==> src/rtl/mux_arbiter_pkg.sv <==
// Shared types and constants for the round-robin mux arbiter.
// Holds the FSM state encoding, requester count and select type.
package mux_arbiter_pkg;

  localparam int N_REQ = 4;

  typedef logic [1:0] sel_t;

  typedef enum logic {
    IDLE = 1'b0,
    HOLD = 1'b1
  } state_t;

endpackage

==> src/rtl/mux_arbiter_rr_pick.sv <==
// Combinational round-robin search: first set request bit at or after
// (last+1) mod 4, wrapping around; any flags that some request is set.
module rr_pick
  import mux_arbiter_pkg::*;
(
  input  logic [3:0] req,
  input  sel_t       last,
  output logic       any,
  output sel_t       idx
);

  sel_t cand;
  logic found;

  always_comb begin
    idx   = '0;
    cand  = '0;
    found = 1'b0;
    // Offset 4 wraps to last itself, so the previous winner is searched last.
    for (int k = 1; k <= 4; k++) begin
      cand = last + 2'(k);
      if (!found && req[cand]) begin
        idx   = cand;
        found = 1'b1;
      end
    end
  end

  assign any = |req;

endmodule

==> src/rtl/mux_arbiter.sv <==
// Round-robin arbiter that registers the granted requester's word and
// holds it until downstream accepts, then pulses a one-hot ack.
module mux_arbiter
  import mux_arbiter_pkg::*;
#(
  parameter int DATA_W = 2
) (
  input  logic              clk,
  input  logic              rst_n,
  input  logic [N_REQ-1:0]  req,
  input  logic [DATA_W-1:0] a,
  input  logic [DATA_W-1:0] b,
  input  logic [DATA_W-1:0] c,
  input  logic [DATA_W-1:0] d,
  input  logic              out_ready,
  output logic              out_valid,
  output logic [DATA_W-1:0] out_data,
  output sel_t              cs,
  output logic [N_REQ-1:0]  ack
);

  state_t            state;
  sel_t              last_grant;
  sel_t              win;
  logic              any;
  logic [DATA_W-1:0] win_word;

  function automatic logic [N_REQ-1:0] onehot(input sel_t s);
    onehot    = '0;
    onehot[s] = 1'b1;
  endfunction

  rr_pick u_rr_pick (
    .req  (req),
    .last (last_grant),
    .any  (any),
    .idx  (win)
  );

  always_comb begin
    win_word = '0;
    case (win)
      2'd0:    win_word = a;
      2'd1:    win_word = b;
      2'd2:    win_word = c;
      default: win_word = d;
    endcase
  end

  // last_grant resets to 3 so requester 0 has first priority.
  always_ff @(posedge clk or negedge rst_n) begin
    if (!rst_n) begin
      state      <= IDLE;
      out_valid  <= 1'b0;
      out_data   <= '0;
      cs         <= '0;
      ack        <= '0;
      last_grant <= 2'd3;
    end else begin
      ack <= '0;
      case (state)
        IDLE: begin
          if (any) begin
            cs        <= win;
            out_data  <= win_word;
            out_valid <= 1'b1;
            state     <= HOLD;
          end
        end
        HOLD: begin
          // Held word survives request withdrawal and data changes.
          if (out_ready) begin
            ack        <= onehot(cs);
            last_grant <= cs;
            out_valid  <= 1'b0;
            state      <= IDLE;
          end
        end
        default: state <= IDLE;
      endcase
    end
  end

endmodule
==> config.mk <==
export PLATFORM = asap7
export DESIGN_NAME = mux_arbiter
export DESIGN_NICKNAME = d
export VERILOG_FILES = /design/src/rtl/mux_arbiter_pkg.sv /design/src/rtl/mux_arbiter_rr_pick.sv /design/src/rtl/mux_arbiter.sv
export SDC_FILE = /design/constraint.sdc
export NUM_CORES = 1
export LEC_CHECK = 0
export ABC_AREA = 1
export ABC_CLOCK_PERIOD_IN_PS = 520
export BUFFER_PORTS_ARGS = -buffer_cell BUFx2_ASAP7_75t_R
export CORE_ASPECT_RATIO = 1.25
export CORE_MARGIN = 1
export CORE_UTILIZATION = 43
export CORNER = WC
export CTS_CLUSTER_SIZE = 24
export DETAILED_ROUTE_END_ITERATION = 6
export GPL_TIMING_DRIVEN = 0
export PLACE_DENSITY = 0.67
export RECOVER_POWER = 50
export SYNTH_ARGS = -nofsm -noshare
export SYNTH_HDL_FRONTEND = slang
export SYNTH_SLANG_ARGS = --single-unit
export TNS_END_PERCENT = 20
==> constraint.sdc <==
# times in ps, capacitances in fF
create_clock -name clk -period 520 [get_ports clk]
set_clock_uncertainty 20 [all_clocks]
set_input_delay 78 -clock clk [delete_from_list [all_inputs] [get_ports clk]]
set_output_delay 78 -clock clk [all_outputs]
set_load 3 [all_outputs]
## Word-level counts from Yosys, hierarchy flattened

Index checks and enable logic that the tools add are counted.

| word-level totals | value |
|---|---|
| register bits after elaboration | 12 |
| input bits | 15 |
| output and inout port bits | 9 |
| logic and storage cells | 58 |

| operators by class | value |
|---|---|
| add/sub/neg operators | 3 |
| order comparisons | 6 |
| equality and inequality tests | 4 |
| mux-type cells | 26 |
| bitwise operators | 1 |
| reductions and logical operators | 12 |

Operator list:

| cell | count |
|---|---|
| less-than comparator 2 x 3 -> 1 bit (second input constant) | 5 |
| two-way mux 1 bit | 12 |
| binary-select mux 1 bit (select 2 bit) | 4 |
| two-way mux 2 bit | 4 |
| two-way mux 4 bit | 2 |
| one-hot mux 2 bit (3 select lines) | 1 |
| AND reduction 2 bit | 3 |
| adder 2 bit (second input constant) | 2 |
| logical AND 1 bit | 4 |
| != test 2 bit (second input constant) | 2 |
| one-hot mux 1 bit (2 select lines) | 2 |
| OR reduction 4 bit | 1 |
| zero test 1 bit | 3 |
| adder 2 x 1 -> 2 bit (second input constant) | 1 |
| demux 1 bit (select 2 bit) | 1 |
| equality test 2 x 1 -> 1 bit (second input constant) | 1 |
| equality test 2 bit (second input constant) | 1 |
| greater-or-equal comparator 2 x 1 -> 1 bit (second input constant) | 1 |
| zero test 2 bit | 1 |
| NOT 1 bit | 1 |

## Longest topological paths before layout

Gate-level depths: netlist of run 1.

| depth | value |
|---|---|
| depth in word-level cells | 15 |
| mapped depth | 13 |

## Cells and area by module

Synthesis of run 1 repeated with hierarchy kept, for this count alone.

| unflattened totals | value |
|---|---|
| cells, all modules | 114 |
| area, all modules | 14.245 um^2 |

Modules (own cells, without submodules):

| module | instances | cells each | area an instance (um^2) | sequential area each (um^2) |
|---|---|---|---|---|
| mux_arbiter | 1 | 63 | 9.346 | 4.549 |
| rr_pick | 1 | 51 | 4.899 | 0.000 |

## Least setup slack after synthesis of run 1

OpenSTA, ideal clock, no wires.

| timing | value |
|---|---|
| path type | register to register |
| start point | register last_grant[0] |
| end point | register out_data[1] |
| data arrival time | 428.1 ps |
| setup slack | 35.8 ps |
| stages on the path, launching flop included | 14 |
| clock period less this slack | 484.2 ps |
| cells stage by stage | DFFASRHQNx1 -> BUFx12f -> BUFx12f -> NAND2x2 -> OAI21x1 -> NAND2x2 -> NAND2x2 -> NOR2x1 -> NAND2x1 -> OAI21x1 -> NOR2x1 -> AOI21x1 -> OAI21x1 -> NAND2x2 |

| on the way | value |
|---|---|
| word-level cells in the longest chain between the ends | 15 |

Ends and longest elaborated chain:

| what | RTL line | text |
|---|---|---|
| start, declared | mux_arbiter.sv:23 | `sel_t last_grant;` |
| start signal, assigned | mux_arbiter.sv:74 | `last_grant <= cs;` |
| adder 2 x 1 -> 2 bit | mux_arbiter_rr_pick.sv:21 | `cand = last + 2'(k);` |
| binary-select mux 1 bit (select 2 bit) | mux_arbiter_rr_pick.sv:22 | `if (!found && req[cand]) begin` |
| two-way mux 1 bit (not written as such) | mux_arbiter_rr_pick.sv:22 |  |
| two-way mux 1 bit | mux_arbiter_rr_pick.sv:22 |  |
| zero test 1 bit | mux_arbiter_rr_pick.sv:22 |  |
| logical AND 1 bit | mux_arbiter_rr_pick.sv:22 |  |
| two-way mux 1 bit | mux_arbiter_rr_pick.sv:22 |  |
| zero test 1 bit | mux_arbiter_rr_pick.sv:22 |  |
| logical AND 1 bit | mux_arbiter_rr_pick.sv:22 |  |
| two-way mux 1 bit | mux_arbiter_rr_pick.sv:22 |  |
| zero test 1 bit | mux_arbiter_rr_pick.sv:22 |  |
| logical AND 1 bit | mux_arbiter_rr_pick.sv:22 |  |
| two-way mux 2 bit (*) | mux_arbiter_rr_pick.sv:22 |  |
| equality test 2 bit, or another cell as far along | mux_arbiter.sv:42 | `case (win)` |
| one-hot mux 2 bit (3 select lines) (*) | mux_arbiter.sv:42 |  |
| end signal, assigned | mux_arbiter.sv:65 | `out_data <= win_word;` |
| end, declared | mux_arbiter.sv:17 | `output logic [DATA_W-1:0] out_data,` |

Mark *: on every way between the ends. The rest lies on a longest branch, timed or not. The select of a mux whose other input is x is not followed.
A chain may end at the register's enable or synchronous reset.

## Worst setup path in the final report of run 1

| timing | value |
|---|---|
| start point | register last_grant[0] |
| end point | register out_data[0] |

Same word-level chain as after synthesis.

==> Implementation_results.wiki, run 1 <==
{| class="wikitable"
! Metric !! Value
|-
| Hold slack || 20.3 ps
|-
| Post-Synthesis Cell Area || 15.0 µm²
|-
| Maximum net fanout on the critical path || 9
|-
| Status || finished clean
|-
| TritonCTS clock tree || done
|-
| Die Ht || 8.60 µm
|-
| Total number of placement rows || 24
|-
| Slack of the worst reg-to-reg path || 10 ps
|-
| Number of vias after detailed routing || 1076
|-
| Internal power consumption || 0.000108 W
|-
| Congestion Overflow GR || 0
|-
| Main combinational cell family by area after synthesis || simple AND/OR/NAND/NOR gates
|-
| # DRC || 0
|-
| Standby leakage power || 172 nW
|-
| Via-per-instance ratio || 4.96
|-
| Area fraction in and, or, nand and nor cells after synthesis || 0.375
|-
| Number of clock sinks || 12
|-
| Signed area change from the synthesized netlist to the final layout || 30.5%
|-
| Num ports || 24
|-
| Slew Viols, Final || 0
|-
| Actual slew at the worst max-slew pin || 115 ps
|-
| Clock root cell || BUFx2_ASAP7_75t_R
|-
| M4 demand-to-capacity share in global routing || 0.00622
|-
| Die W || 7.28 µm
|-
| Switch Pwr || 0.000109 W
|-
| Total number of H-tree levels || 1
|-
| Area of the placeable core || 33.9 µm²
|-
| Count of unique library cells instantiated by Yosys || 18
|-
| Setup repair after global routing missed its margin || true
|-
| Power share of the sequential group || 0.178
|-
| Ratio of cells with drive above 1 in the final layout || 0.308
|-
| Minimum clock period || 510 ps
|-
| Global placer's final weighted congestion || 0.485
|-
| Setup Slack @ Placement || 8.00 ps
|-
| Share of the yosys chip area belonging to registers || 0.303
|-
| Compound-Gate Fraction of Synth Area || 0.198
|-
| Library cell with the largest summed area after synthesis || DFFASRHQNx1_ASAP7_75t_R
|-
| Count of filler cells inserted in the layout || 214
|-
| Logic gate share of total power || 0.748
|-
| Mapped Cells || 123
|-
| Number of register bits inferred by synthesis || 12
|-
| Total detailed-routing wirelength || 241 µm
|-
| Top cell type's share of synthesized area || 0.303
|-
| Number of nets still failing antenna checks after routing || 0
|-
| XOR/XNOR share of the synthesized area || 0.0107
|-
| Required time worst endpoint || 530 ps
|-
| Total number of nets in the final design || 185
|-
| Most common library cell in the layout ignoring fill and taps || BUFx2_ASAP7_75t_R
|-
| Final worst path period share || 0.981
|-
| Diodes inserted || 0
|-
| Avg Cell Area, Syn || 0.122 µm²
|-
| Kind of start point of the critical path || register
|-
| Design Power || 0.000217 W
|-
| Max Clock Freq || 1960 MHz
|-
| Arr. time, crit path || 520 ps
|-
| Most area-consuming cells after synthesis || DFFASRHQNx1_ASAP7_75t_R (30%), OAI21x1_ASAP7_75t_R (13%), NOR2x1_ASAP7_75t_R (13%)
|-
| Latest clock arrival within the worst-skew pair || 59 ps
|-
| Power per Cell Area || 11100 mW/mm²
|-
| Post-detailed-placement half-perimeter wirelength || 215 µm
|-
| Gr busiest metal || M3
|-
| Floorplan die area || 62.7 µm²
|-
| Wire length of the first global-routing pass || 424 µm
|-
| Worst min-delay path class || primary input to asynchronous set/reset pin
|-
| Final Worst Setup Slack || 10.1 ps
|-
| Largest net degree at the start of global routing || 13
|-
| Drt initial violations || 11
|-
| Finish-stage setup viols || 0
|-
| IR Drop Worst-Case VDD || 0.00378 V
|-
| Critical path class || register to register
|-
| Overall fraction of global-route tracks in use || 0.0520
|-
| Largest buffer count on any clock path || 2
|-
| Starting density of the core || 0.442
|-
| Worst slew margin relative to its limit || 0.642
|-
| Instance area after placement || 18.6 µm²
|-
| Reg clk slew, reported paths || 33 ps
|-
| Kind of end point of the critical path || register
|-
| CTS buffer count || 3
|-
| WL/cell || 1.11 µm
|-
| Max-capacitance violation count || 0
|-
| Final hold vios || 0
|-
| Fraction of power consumed by the clock network || 0.075
|-
| Finished layout cell area || 19.6 µm²
|-
| Adder-cell share of the synthesized area || 0
|-
| Vias in the first global route || 1082
|-
| M3 usage || 0.112
|-
| Switching Fraction || 0.502
|-
| Warning count from the yosys run || 1
|-
| Commonest non-fill, non-tap cells in the layout || BUFx2_ASAP7_75t_R (33), INVx1_ASAP7_75t_R (23), NOR2x1_ASAP7_75t_R (21)
|-
| First drt pass iteration count || 2
|-
| Global routing usage on M2 || 0.0949
|-
| Number of port buffers || 23
|}
## logic make-up (layout without fill, tap and decap cells)
| kind of cell | after synthesis | after routing |
|---|---|---|
| buffers and inverters | 27 | 62 |
| AO/OA/AOI/OAI | 27 | 27 |
| XOR/XNOR | 1 | 1 |
| other | 1 | 12 |
| AND/OR/NAND/NOR | 55 | 55 |
| flip-flops | 12 | 12 |
## cell usage after synthesis, drive strengths merged
| master | number |
|---|---|
| OAI21 | 17 |
| BUF | 2 |
| AND3 | 6 |
| NAND3 | 3 |
| AND4 | 1 |
| DFFASRHQN | 12 |
| TIEHI | 1 |
| INV | 25 |
| XOR2 | 1 |
| NOR2 | 23 |
| AND2 | 2 |
| NAND2 | 20 |
| AO21 | 6 |
| AOI21 | 4 |
## registers in the layout, indices dropped and copies added, names as in the netlist
name,cells
out_data,2
cs,2
last_grant,2
ack,4
state,1
out_valid,1
## power by group through the flow
stage          clock network (W)  registers (W)  logic, W
6_report               0.0000162      0.0000386  0.000162
5_1_grt                0.0000170      0.0000393  0.000171
4_1_cts                0.0000163      0.0000390  0.000155
3_5_place_dp                   0      0.0000395  0.000154
3_3_place_gp                   0      0.0000392  0.000152
2_1_floorplan                  0      0.0000382  0.000136
## worst paths after layout
kind                                    start       endpoint  depth (start not counted)
worst min register to register      out_valid      out_valid                          1
max in group asynchronous               rst_n  last_grant[0]                          2
worst max register to register  last_grant[0]    out_data[0]                         12
worst max-delay path            last_grant[0]    out_data[0]                         12
worst min-delay path                    rst_n    out_data[0]                          2
min in group clk                    out_ready          state                          3
## area by class of cell
| type | instances | area, µm² | area share |
|---|---|---|---|
| multi-input combinational | 83 | 8.82 | 0.450 |
| sequential | 12 | 4.55 | 0.232 |
| timing repair buffer | 31 | 2.27 | 0.116 |
| tap | 48 | 1.40 | 0.0715 |
| inverter | 25 | 1.12 | 0.0573 |
| tie | 12 | 0.525 | 0.0268 |
| buffer | 2 | 0.496 | 0.0253 |
| clock buffer | 4 | 0.394 | 0.0201 |
## through the flow
stage | TNS, ps | util | instances
2_1_floorplan | 0 | - | 134
3_3_place_gp | 0 | 0.547 | 205
3_5_place_dp | 0 | 0.547 | 205
4_1_cts | 0 | 0.561 | 210
5_1_grt | -16.6 | 0.577 | 217
6_report | 0 | 0.577 | 217
## repair_timing
action,in CTS,in global routing
hold endpoints to repair,10,0
hold buffers,1,0
resized for setup,0,2
setup buffers,0,7
setup endpoints to repair,0,2
## routing by layer
layer	wire length (µm)	vias to the layer above
M1	-	458
M2	73	567
M3	136	30
M4	10	21
M5	20	0
M6	0	0
M7	0	-
## worst max-delay path, stage by stage, from the launching register on
cell and delay (ps):
DFFASRHQNx1_ASAP7_75t_R 102, BUFx12_ASAP7_75t_R 54, BUFx12f_ASAP7_75t_R 32, OAI21x1_ASAP7_75t_R 42, NAND2x2_ASAP7_75t_R 27, BUFx3_ASAP7_75t_R 32, NAND3x1_ASAP7_75t_R 19, NOR2x1_ASAP7_75t_R 22
OAI21x1_ASAP7_75t_R 41, OAI21x1_ASAP7_75t_R 25, NAND2x1_ASAP7_75t_R 23, NOR2x1_ASAP7_75t_R 20, OAI21x1_ASAP7_75t_R 19
No activity file was read; power rests on OpenSTA's default activity.
==> inputs of run 2 (changes only) <==
- ABC_AREA: 1 -> unset
- PLACE_DENSITY: 0.67 -> 0.7
==> run 2 against run 1 <==
First-iteration DRC count grew 36%. Via count is 24% lower. Sequential share of layout area is 8.5 points higher. Flip-flop and latch count is the same. Combinational power decreased by 63%. Fmax rose by 37%. Total power shrank 46%. Critical path depth fell by 7. Core utilization increased by 3.1 points. Clock power hardly changed. Register-to-register slack better by 140 ps. Cell count decreased by 28%. Largest power group unchanged.
==> Implementation_results.wiki, run 2 <==
{| class="wikitable"
! Metric !! Value
|-
| Status || finished clean
|-
| Total detailed-routing wirelength || 183 µm
|-
| M4 demand-to-capacity share in global routing || 0.0199
|-
| TritonCTS clock tree || done
|-
| Slack of the worst reg-to-reg path || 147 ps
|-
| Num ports || 24
|-
| Vias in the first global route || 810
|-
| Congestion Overflow GR || 0
|-
| Count of buffers added by post-CTS timing repair for setup || 0
|-
| Final hold vios || 0
|-
| Commonest non-fill, non-tap cells in the layout || BUFx2_ASAP7_75t_R (27), INVx1_ASAP7_75t_R (15), DFFASRHQNx1_ASAP7_75t_R (12), TIEHIx1_ASAP7_75t_R (12), AND3x1_ASAP7_75t_R (7)
|-
| Drt initial violations || 15
|-
| Gr busiest metal || M3
|-
| Most area-consuming cells after synthesis || DFFASRHQNx1_ASAP7_75t_R (43%), INVx1_ASAP7_75t_R (6.2%), AND3x1_ASAP7_75t_R (5.8%)
|-
| Number of register bits inferred by synthesis || 12
|-
| IR Drop Worst-Case VDD || 0.00362 V
|-
| Post-Synthesis Cell Area || 10.6 µm²
|-
| Top post-synthesis cells by count || INVx1_ASAP7_75t_R (15), DFFASRHQNx1_ASAP7_75t_R (12), AND3x1_ASAP7_75t_R (7), OA21x2_ASAP7_75t_R (6)
|-
| Max Clock Freq || 2680 MHz
|-
| Minimum clock period || 373 ps
|-
| Util after Layout || 0.607
|-
| Number of buffers and inverters on the critical path || 0
|-
| Count of unique library cells instantiated by Yosys || 21
|-
| Startpoint of the worst register-to-register path || last_grant[0]
|-
| Count of filler cells inserted in the layout || 149
|-
| Wire length of the first global-routing pass || 312 µm
|-
| Number of vias after detailed routing || 815
|-
| Overall fraction of global-route tracks in use || 0.0485
|-
| Share of the yosys chip area belonging to registers || 0.431
|-
| Mapped Cells || 77
|-
| Clock root cell || BUFx2_ASAP7_75t_R
|-
| Via-per-instance ratio || 5.22
|-
| Global routing usage on M2 || 0.0928
|-
| M3 usage || 0.0971
|-
| Slew Viols, Final || 0
|-
| Global placer's final weighted congestion || 0.479
|-
| Total number of placement rows || 20
|-
| Number of port buffers || 23
|-
| Avg Cell Area, Syn || 0.137 µm²
|-
| Diodes inserted || 0
|-
| Maximum net fanout on the critical path || 5
|-
| Power per Cell Area || 8150 mW/mm²
|-
| Setup TNS || 0 ps
|-
| Die W || 6.43 µm
|-
| Final worst path period share || 0.717
|-
| Top cell type's share of synthesized area || 0.431
|-
| Worst slew margin relative to its limit || 0.706
|-
| Library cell with the largest summed area after synthesis || DFFASRHQNx1_ASAP7_75t_R
|-
| Largest net degree at the start of global routing || 13
|-
| Worst min-delay path class || primary input to asynchronous set/reset pin
|-
| Predominant post-synthesis flop cell || DFFASRHQNx1_ASAP7_75t_R
|-
| Die Ht || 7.54 µm
|-
| Area of the placeable core || 23.6 µm²
|-
| Arr. time, crit path || 384 ps
|-
| Signed area change from the synthesized netlist to the final layout || 35.9%
|-
| Largest register FFs || 4
|-
| Kind of start point of the critical path || register
|-
| Floorplan die area || 48.5 µm²
|-
| Post-detailed-placement half-perimeter wirelength || 158 µm
|-
| Warning count from the yosys run || 1
|-
| Largest buffer count on any clock path || 2
|-
| Most common library cell in the layout ignoring fill and taps || BUFx2_ASAP7_75t_R
|-
| Starting density of the core || 0.447
|-
| Number of nets still failing antenna checks after routing || 0
|-
| Largest stage delay, worst path || 119 ps
|-
| Max-capacitance violation count || 0
|-
| Total number of H-tree levels || 1
|-
| Most instantiated library cell after synthesis || INVx1_ASAP7_75t_R
|-
| Worst r2r dst || out_data[0]
|-
| WL/cell || 1.17 µm
|-
| Number of clock sinks || 12
|-
| Crit path max-delay family || compound AO/OA/AOI/OAI gates
|-
| Required time worst endpoint || 531 ps
|-
| Standard cell with the maximum stage delay on the critical path || DFFASRHQNx1_ASAP7_75t_R
|-
| Fraction of synthesis flops using an asynchronous set or reset pin || 1.00
|-
| Number of cells on the worst reg-to-reg path || 5
|-
| # DRC || 0
|-
| Standby leakage power || 122 nW
|-
| First drt pass iteration count || 4
|-
| Setup repair after global routing missed its margin || false
|-
| Critical path cell sequence || NAND2x1 > OA211x2 > AO221x1 > OA31x2 > AO22x2
|-
| Ratio of cells with drive above 1 in the final layout || 0.379
|-
| CTS buffer count || 3
|-
| Total number of nets in the final design || 132
|-
| Register containing the most flip-flops in the final layout || ack
|-
| Latest clock arrival within the worst-skew pair || 59 ps
|-
| Reg clk slew, reported paths || 34 ps
|-
| Kind of end point of the critical path || register
|-
| Finish-stage setup viols || 0
|-
| Actual slew at the worst max-slew pin || 94.1 ps
|-
| Critical path class || register to register
|}
## run 2: changes by cell type after synthesis, moves of 4 or more
cell / before / now
INVx1_ASAP7_75t_R: 23 / 15
NAND2x1_ASAP7_75t_R: 12 / 3
NAND2x2_ASAP7_75t_R: 8 / 0
NOR2x1_ASAP7_75t_R: 22 / 3
OA21x2_ASAP7_75t_R: 0 / 6
OAI21x1_ASAP7_75t_R: 17 / 1
OR4x1_ASAP7_75t_R: 0 / 4
## run 2: logic make-up after synthesis
family	count (synthesis)	synth area share
AO/OA/AOI/OAI	25	0.294
buffers and inverters	17	0.0815
flip-flops	12	0.431
other	1	0.00414
AND/OR/NAND/NOR	22	0.189
## run 2: repair_timing
item / 4_1_cts / 5_1_grt
endpoints found under the hold margin: 10 / 0
endpoints found under the setup margin: 0 / 0
resized for setup: 0 / 0
hold buffers: 1 / 0
## run 2: layer usage
metal | routed length, µm | vias to the layer above
M7 | 0 | -
M6 | 0 | 0
M5 | 10 | 0
M4 | 18 | 11
M3 | 93 | 39
M2 | 60 | 430
M1 | - | 335
## run 2: worst max-delay path by stage
stage / from / end / slack [ps] / depth (start not counted)
after global placement: last_grant[0] / out_data[1] / 157 / 5
after detailed placement: last_grant[1] / out_data[0] / 154 / 6
after floorplan: last_grant[1] / out_data[0] / 166 / 6
after CTS: last_grant[0] / out_data[0] / 147 / 5
after global routing: last_grant[0] / out_data[0] / 140 / 5
final: last_grant[0] / out_data[0] / 147 / 5
## run 2: power by group
group          internal [W]   total, W  switching, W  leakage [nW]
Sequential        0.0000325  0.0000401    0.00000753          27.7
Clock            0.00000964  0.0000165    0.00000681          6.13
Combinational     0.0000301  0.0000604     0.0000302          88.6
## run 2: layout make-up
cell class | instances | area, µm² | share of cell area
Sequential cell | 12 | 4.55 | 0.317
Tap cell | 40 | 1.17 | 0.0813
Buffer | 1 | 0.146 | 0.0102
Timing Repair Buffer | 24 | 1.75 | 0.122
Clock buffer | 4 | 0.394 | 0.0274
Multi-Input combinational cell | 47 | 5.10 | 0.356
Inverter | 16 | 0.714 | 0.0498
Tie cell | 12 | 0.525 | 0.0366
## run 2: stage by stage
stage / hold WS [ps] / setup slack, ps / total power (W) / cell area, µm² / instances
floorplan: 15.2 / 166 / 0.0000878 / 11.0 / 88
global placement: 65.4 / 157 / 0.000101 / 13.9 / 151
detailed placement: 66.9 / 154 / 0.000101 / 13.9 / 151
CTS: 20.4 / 147 / 0.000117 / 14.3 / 156
global route: 19.0 / 140 / 0.000122 / 14.3 / 156
finish: 19.4 / 147 / 0.000117 / 14.3 / 156
==> inputs of run 3 (changes only) <==
- ABC_AREA: unset -> 1
- ABC_CLOCK_PERIOD_IN_PS: 520 -> 310
- clock period: 520 -> 310 ps (I/O delays scaled with it)
==> run 3 against run 2 <==
The run now ends with setup timing unresolved. Sequential share of layout area fell by 9.4 points. Clock-buffer cell count did not move. Wire length rose by 40%. Clock power rose by 64%. Cell count rose by 42%. Via count rose by 33%. Flip-flop and latch count did not move. Sequential power rose by 62%. First-iteration DRC count fell by 20%. Die area rose by 29%. Critical endpoint is now out_data[1].
==> Implementation_results.wiki, run 3 (same netlist as run 1, synthesis figures left out) <==
{| class="wikitable"
! Metric !! Value
|-
| Cell count after placement || 205
|-
| Number of port buffers || 23
|-
| IR Drop Worst-Case VDD || 0.00677 V
|-
| Kind of start point of the critical path || register
|-
| Final Worst Setup Slack || -197 ps
|-
| Global placer's final weighted congestion || 0.484
|-
| # DRC || 0
|-
| Multi-input combinational cell area || 8.94 µm²
|-
| Die W || 7.28 µm
|-
| Total number of nets in the final design || 189
|-
| Final Instance Count excl. Fillers || 221
|-
| Standby leakage power || 188 nW
|-
| Register containing the most flip-flops in the final layout || ack
|-
| Ratio of cells with drive above 1 in the final layout || 0.353
|-
| Minimum clock period || 507 ps
|-
| Number of buffers and inverters on the critical path || 3
|-
| Diodes inserted || 0
|-
| Floorplan die area || 62.7 µm²
|-
| CTS buffer count || 3
|-
| Most common library cell in the layout ignoring fill and taps || BUFx2_ASAP7_75t_R
|-
| Congestion Overflow GR || 0
|-
| Critical path class || register to register
|-
| Largest buffer count on any clock path || 2
|-
| Max-capacitance violation count || 0
|-
| Setup Slack @ Placement || -197 ps
|-
| Total number of placement rows || 24
|-
| Number of cells on the worst reg-to-reg path || 11
|-
| Via-per-instance ratio || 4.92
|-
| Largest net degree at the start of global routing || 12
|-
| Vias in the first global route || 1107
|-
| Finish-stage setup viols || 5
|-
| Worst r2r dst || out_data[1]
|-
| Signed area change from the synthesized netlist to the final layout || 35.7%
|-
| Die Ht || 8.60 µm
|-
| Hold slack || 3.00 ps
|-
| Total number of H-tree levels || 1
|-
| Slew Viols, Final || 0
|-
| Crit path max-delay family || simple AND/OR/NAND/NOR gates
|-
| Commonest non-fill, non-tap cells in the layout || BUFx2_ASAP7_75t_R (32), NOR2x1_ASAP7_75t_R (20), INVx1_ASAP7_75t_R (19)
|-
| Num ports || 24
|-
| Clock root cell || BUFx2_ASAP7_75t_R
|-
| Number of vias after detailed routing || 1087
|-
| Design Power || 0.000384 W
|-
| Startpoint of the worst register-to-register path || last_grant[0]
|-
| Latest clock arrival within the worst-skew pair || 59 ps
|-
| Arr. time, crit path || 518 ps
|-
| WL/cell || 1.16 µm
|-
| Largest register FFs || 4
|-
| Total M4 wirelength after detailed routing || 16 µm
|-
| Worst min-delay path class || primary input to register
|-
| TritonCTS clock tree || done
|-
| Worst slew margin relative to its limit || 0.648
|-
| Final hold vios || 0
|-
| Maximum net fanout on the critical path || 8
|-
| Violated checks || setup timing
|-
| Status || complete, but fails checks
|-
| Worst setup path startpoint || last_grant[0]
|-
| Overall fraction of global-route tracks in use || 0.0527
|-
| Number of clock sinks || 12
|-
| Setup repair after global routing missed its margin || true
|-
| M3 routed wirelength || 151 µm
|-
| Post-detailed-placement half-perimeter wirelength || 216 µm
|-
| Total detailed-routing wirelength || 257 µm
|-
| First drt pass iteration count || 2
|-
| Slack of the worst reg-to-reg path || -197 ps
|-
| Drt initial violations || 12
|-
| Starting density of the core || 0.442
|-
| Required time worst endpoint || 321 ps
|-
| Sequential cell area in the final layout || 4.55 µm²
|-
| Count of filler cells inserted in the layout || 191
|-
| Sink of the worst hold path || state
|-
| Actual slew at the worst max-slew pin || 113 ps
|-
| Max Clock Freq || 1970 MHz
|-
| Standard cell with the maximum stage delay on the critical path || DFFASRHQNx1_ASAP7_75t_R
|-
| Depth of the worst hold-timing path || 3
|-
| Critical path cell sequence || BUFx12 > BUFx12f > BUFx6f > OAI21x1 > NOR2x1 > NOR2x1 > NAND3x1 > NAND2x1 > AND3x1 > OAI21x1 > NAND2x2
|-
| Reg clk slew, reported paths || 32 ps
|-
| Largest stage delay, worst path || 99 ps
|-
| Sum of routed wire segments on M2 || 74 µm
|-
| Final worst path period share || 1.64
|-
| Worst hold path startpoint || out_ready
|-
| Area of the placeable core || 33.9 µm²
|-
| Number of nets still failing antenna checks after routing || 0
|-
| Kind of end point of the critical path || register
|-
| Wire length of the first global-routing pass || 434 µm
|-
| Setup TNS || -681 ps
|-
| Power per Cell Area || 18900 mW/mm²
|}
[run 3: cell count changes in the layout (fill, tap and decap cells not counted), sizes merged, moves of 3 or more]
cell and delta:
NOR2 +20, OR4 -4, BUF +12, AO221 -3, AO22 -5, OAI21 +16, NAND3 +3, INV +9
NAND2 +17, OA21 -6
[run 3: worst max path at each step]
stage / endpoint / cells past startpoint
floorplan: out_data[1] / 13
global placement: out_data[1] / 13
detailed placement: out_data[1] / 13
CTS: out_data[1] / 13
global route: out_data[0] / 12
finish: out_data[1] / 11
[run 3: per-layer routing]
layer | share of wire | vias up | GRT usage
M6 | 0 | 0 | 0
M4 | 0.062 | 16 | 0.0110
M1 | - | 466 | -
M7 | 0 | - | 0
M2 | 0.29 | 565 | 0.0907
M3 | 0.59 | 40 | 0.125
M5 | 0.058 | 0 | 0.0222
[run 3: timing repair]
item / 4_1_cts / 5_1_grt
setup buffers: 1 / 7
pin swaps: 4 / 13
gates cloned: 0 / 0
setup endpoints to repair: 6 / 7
hold buffers: 4 / 0
endpoints found under the hold margin: 12 / 0
resized for setup: 8 / 4
[run 3: stage by stage]
stage / area [µm²] / utilization
after global placement: 18.5 / 0.546
after global routing: 20.4 / 0.600
after floorplan: 15.5 / -
after CTS: 19.6 / 0.576
final: 20.4 / 0.600
after detailed placement: 18.5 / 0.546
[run 3: final cells by class]
| cell class | count | share of cell area |
|---|---|---|
| multi-input cells | 83 | 0.439 |
| plain buffers | 2 | 0.0244 |
| inverters | 25 | 0.0580 |
| flip-flops and latches | 12 | 0.223 |
| well taps | 48 | 0.0688 |
| tie cells | 12 | 0.0258 |
| clock buffers | 4 | 0.0193 |
| repair buffers | 35 | 0.141 |
[run 3: tightest hold or removal path: stages]
cell	delay, ps
BUFx2_ASAP7_75t_R	19
INVx1_ASAP7_75t_R	11
AO21x1_ASAP7_75t_R	30
[run 3: where the power goes]
| part | internal (W) | switching [W] |
|---|---|---|
| registers | 0.0000537 | 0.0000113 |
| clock network | 0.0000162 | 0.0000110 |
| logic | 0.000125 | 0.000167 |
| total | 0.000195 | 0.000189 |
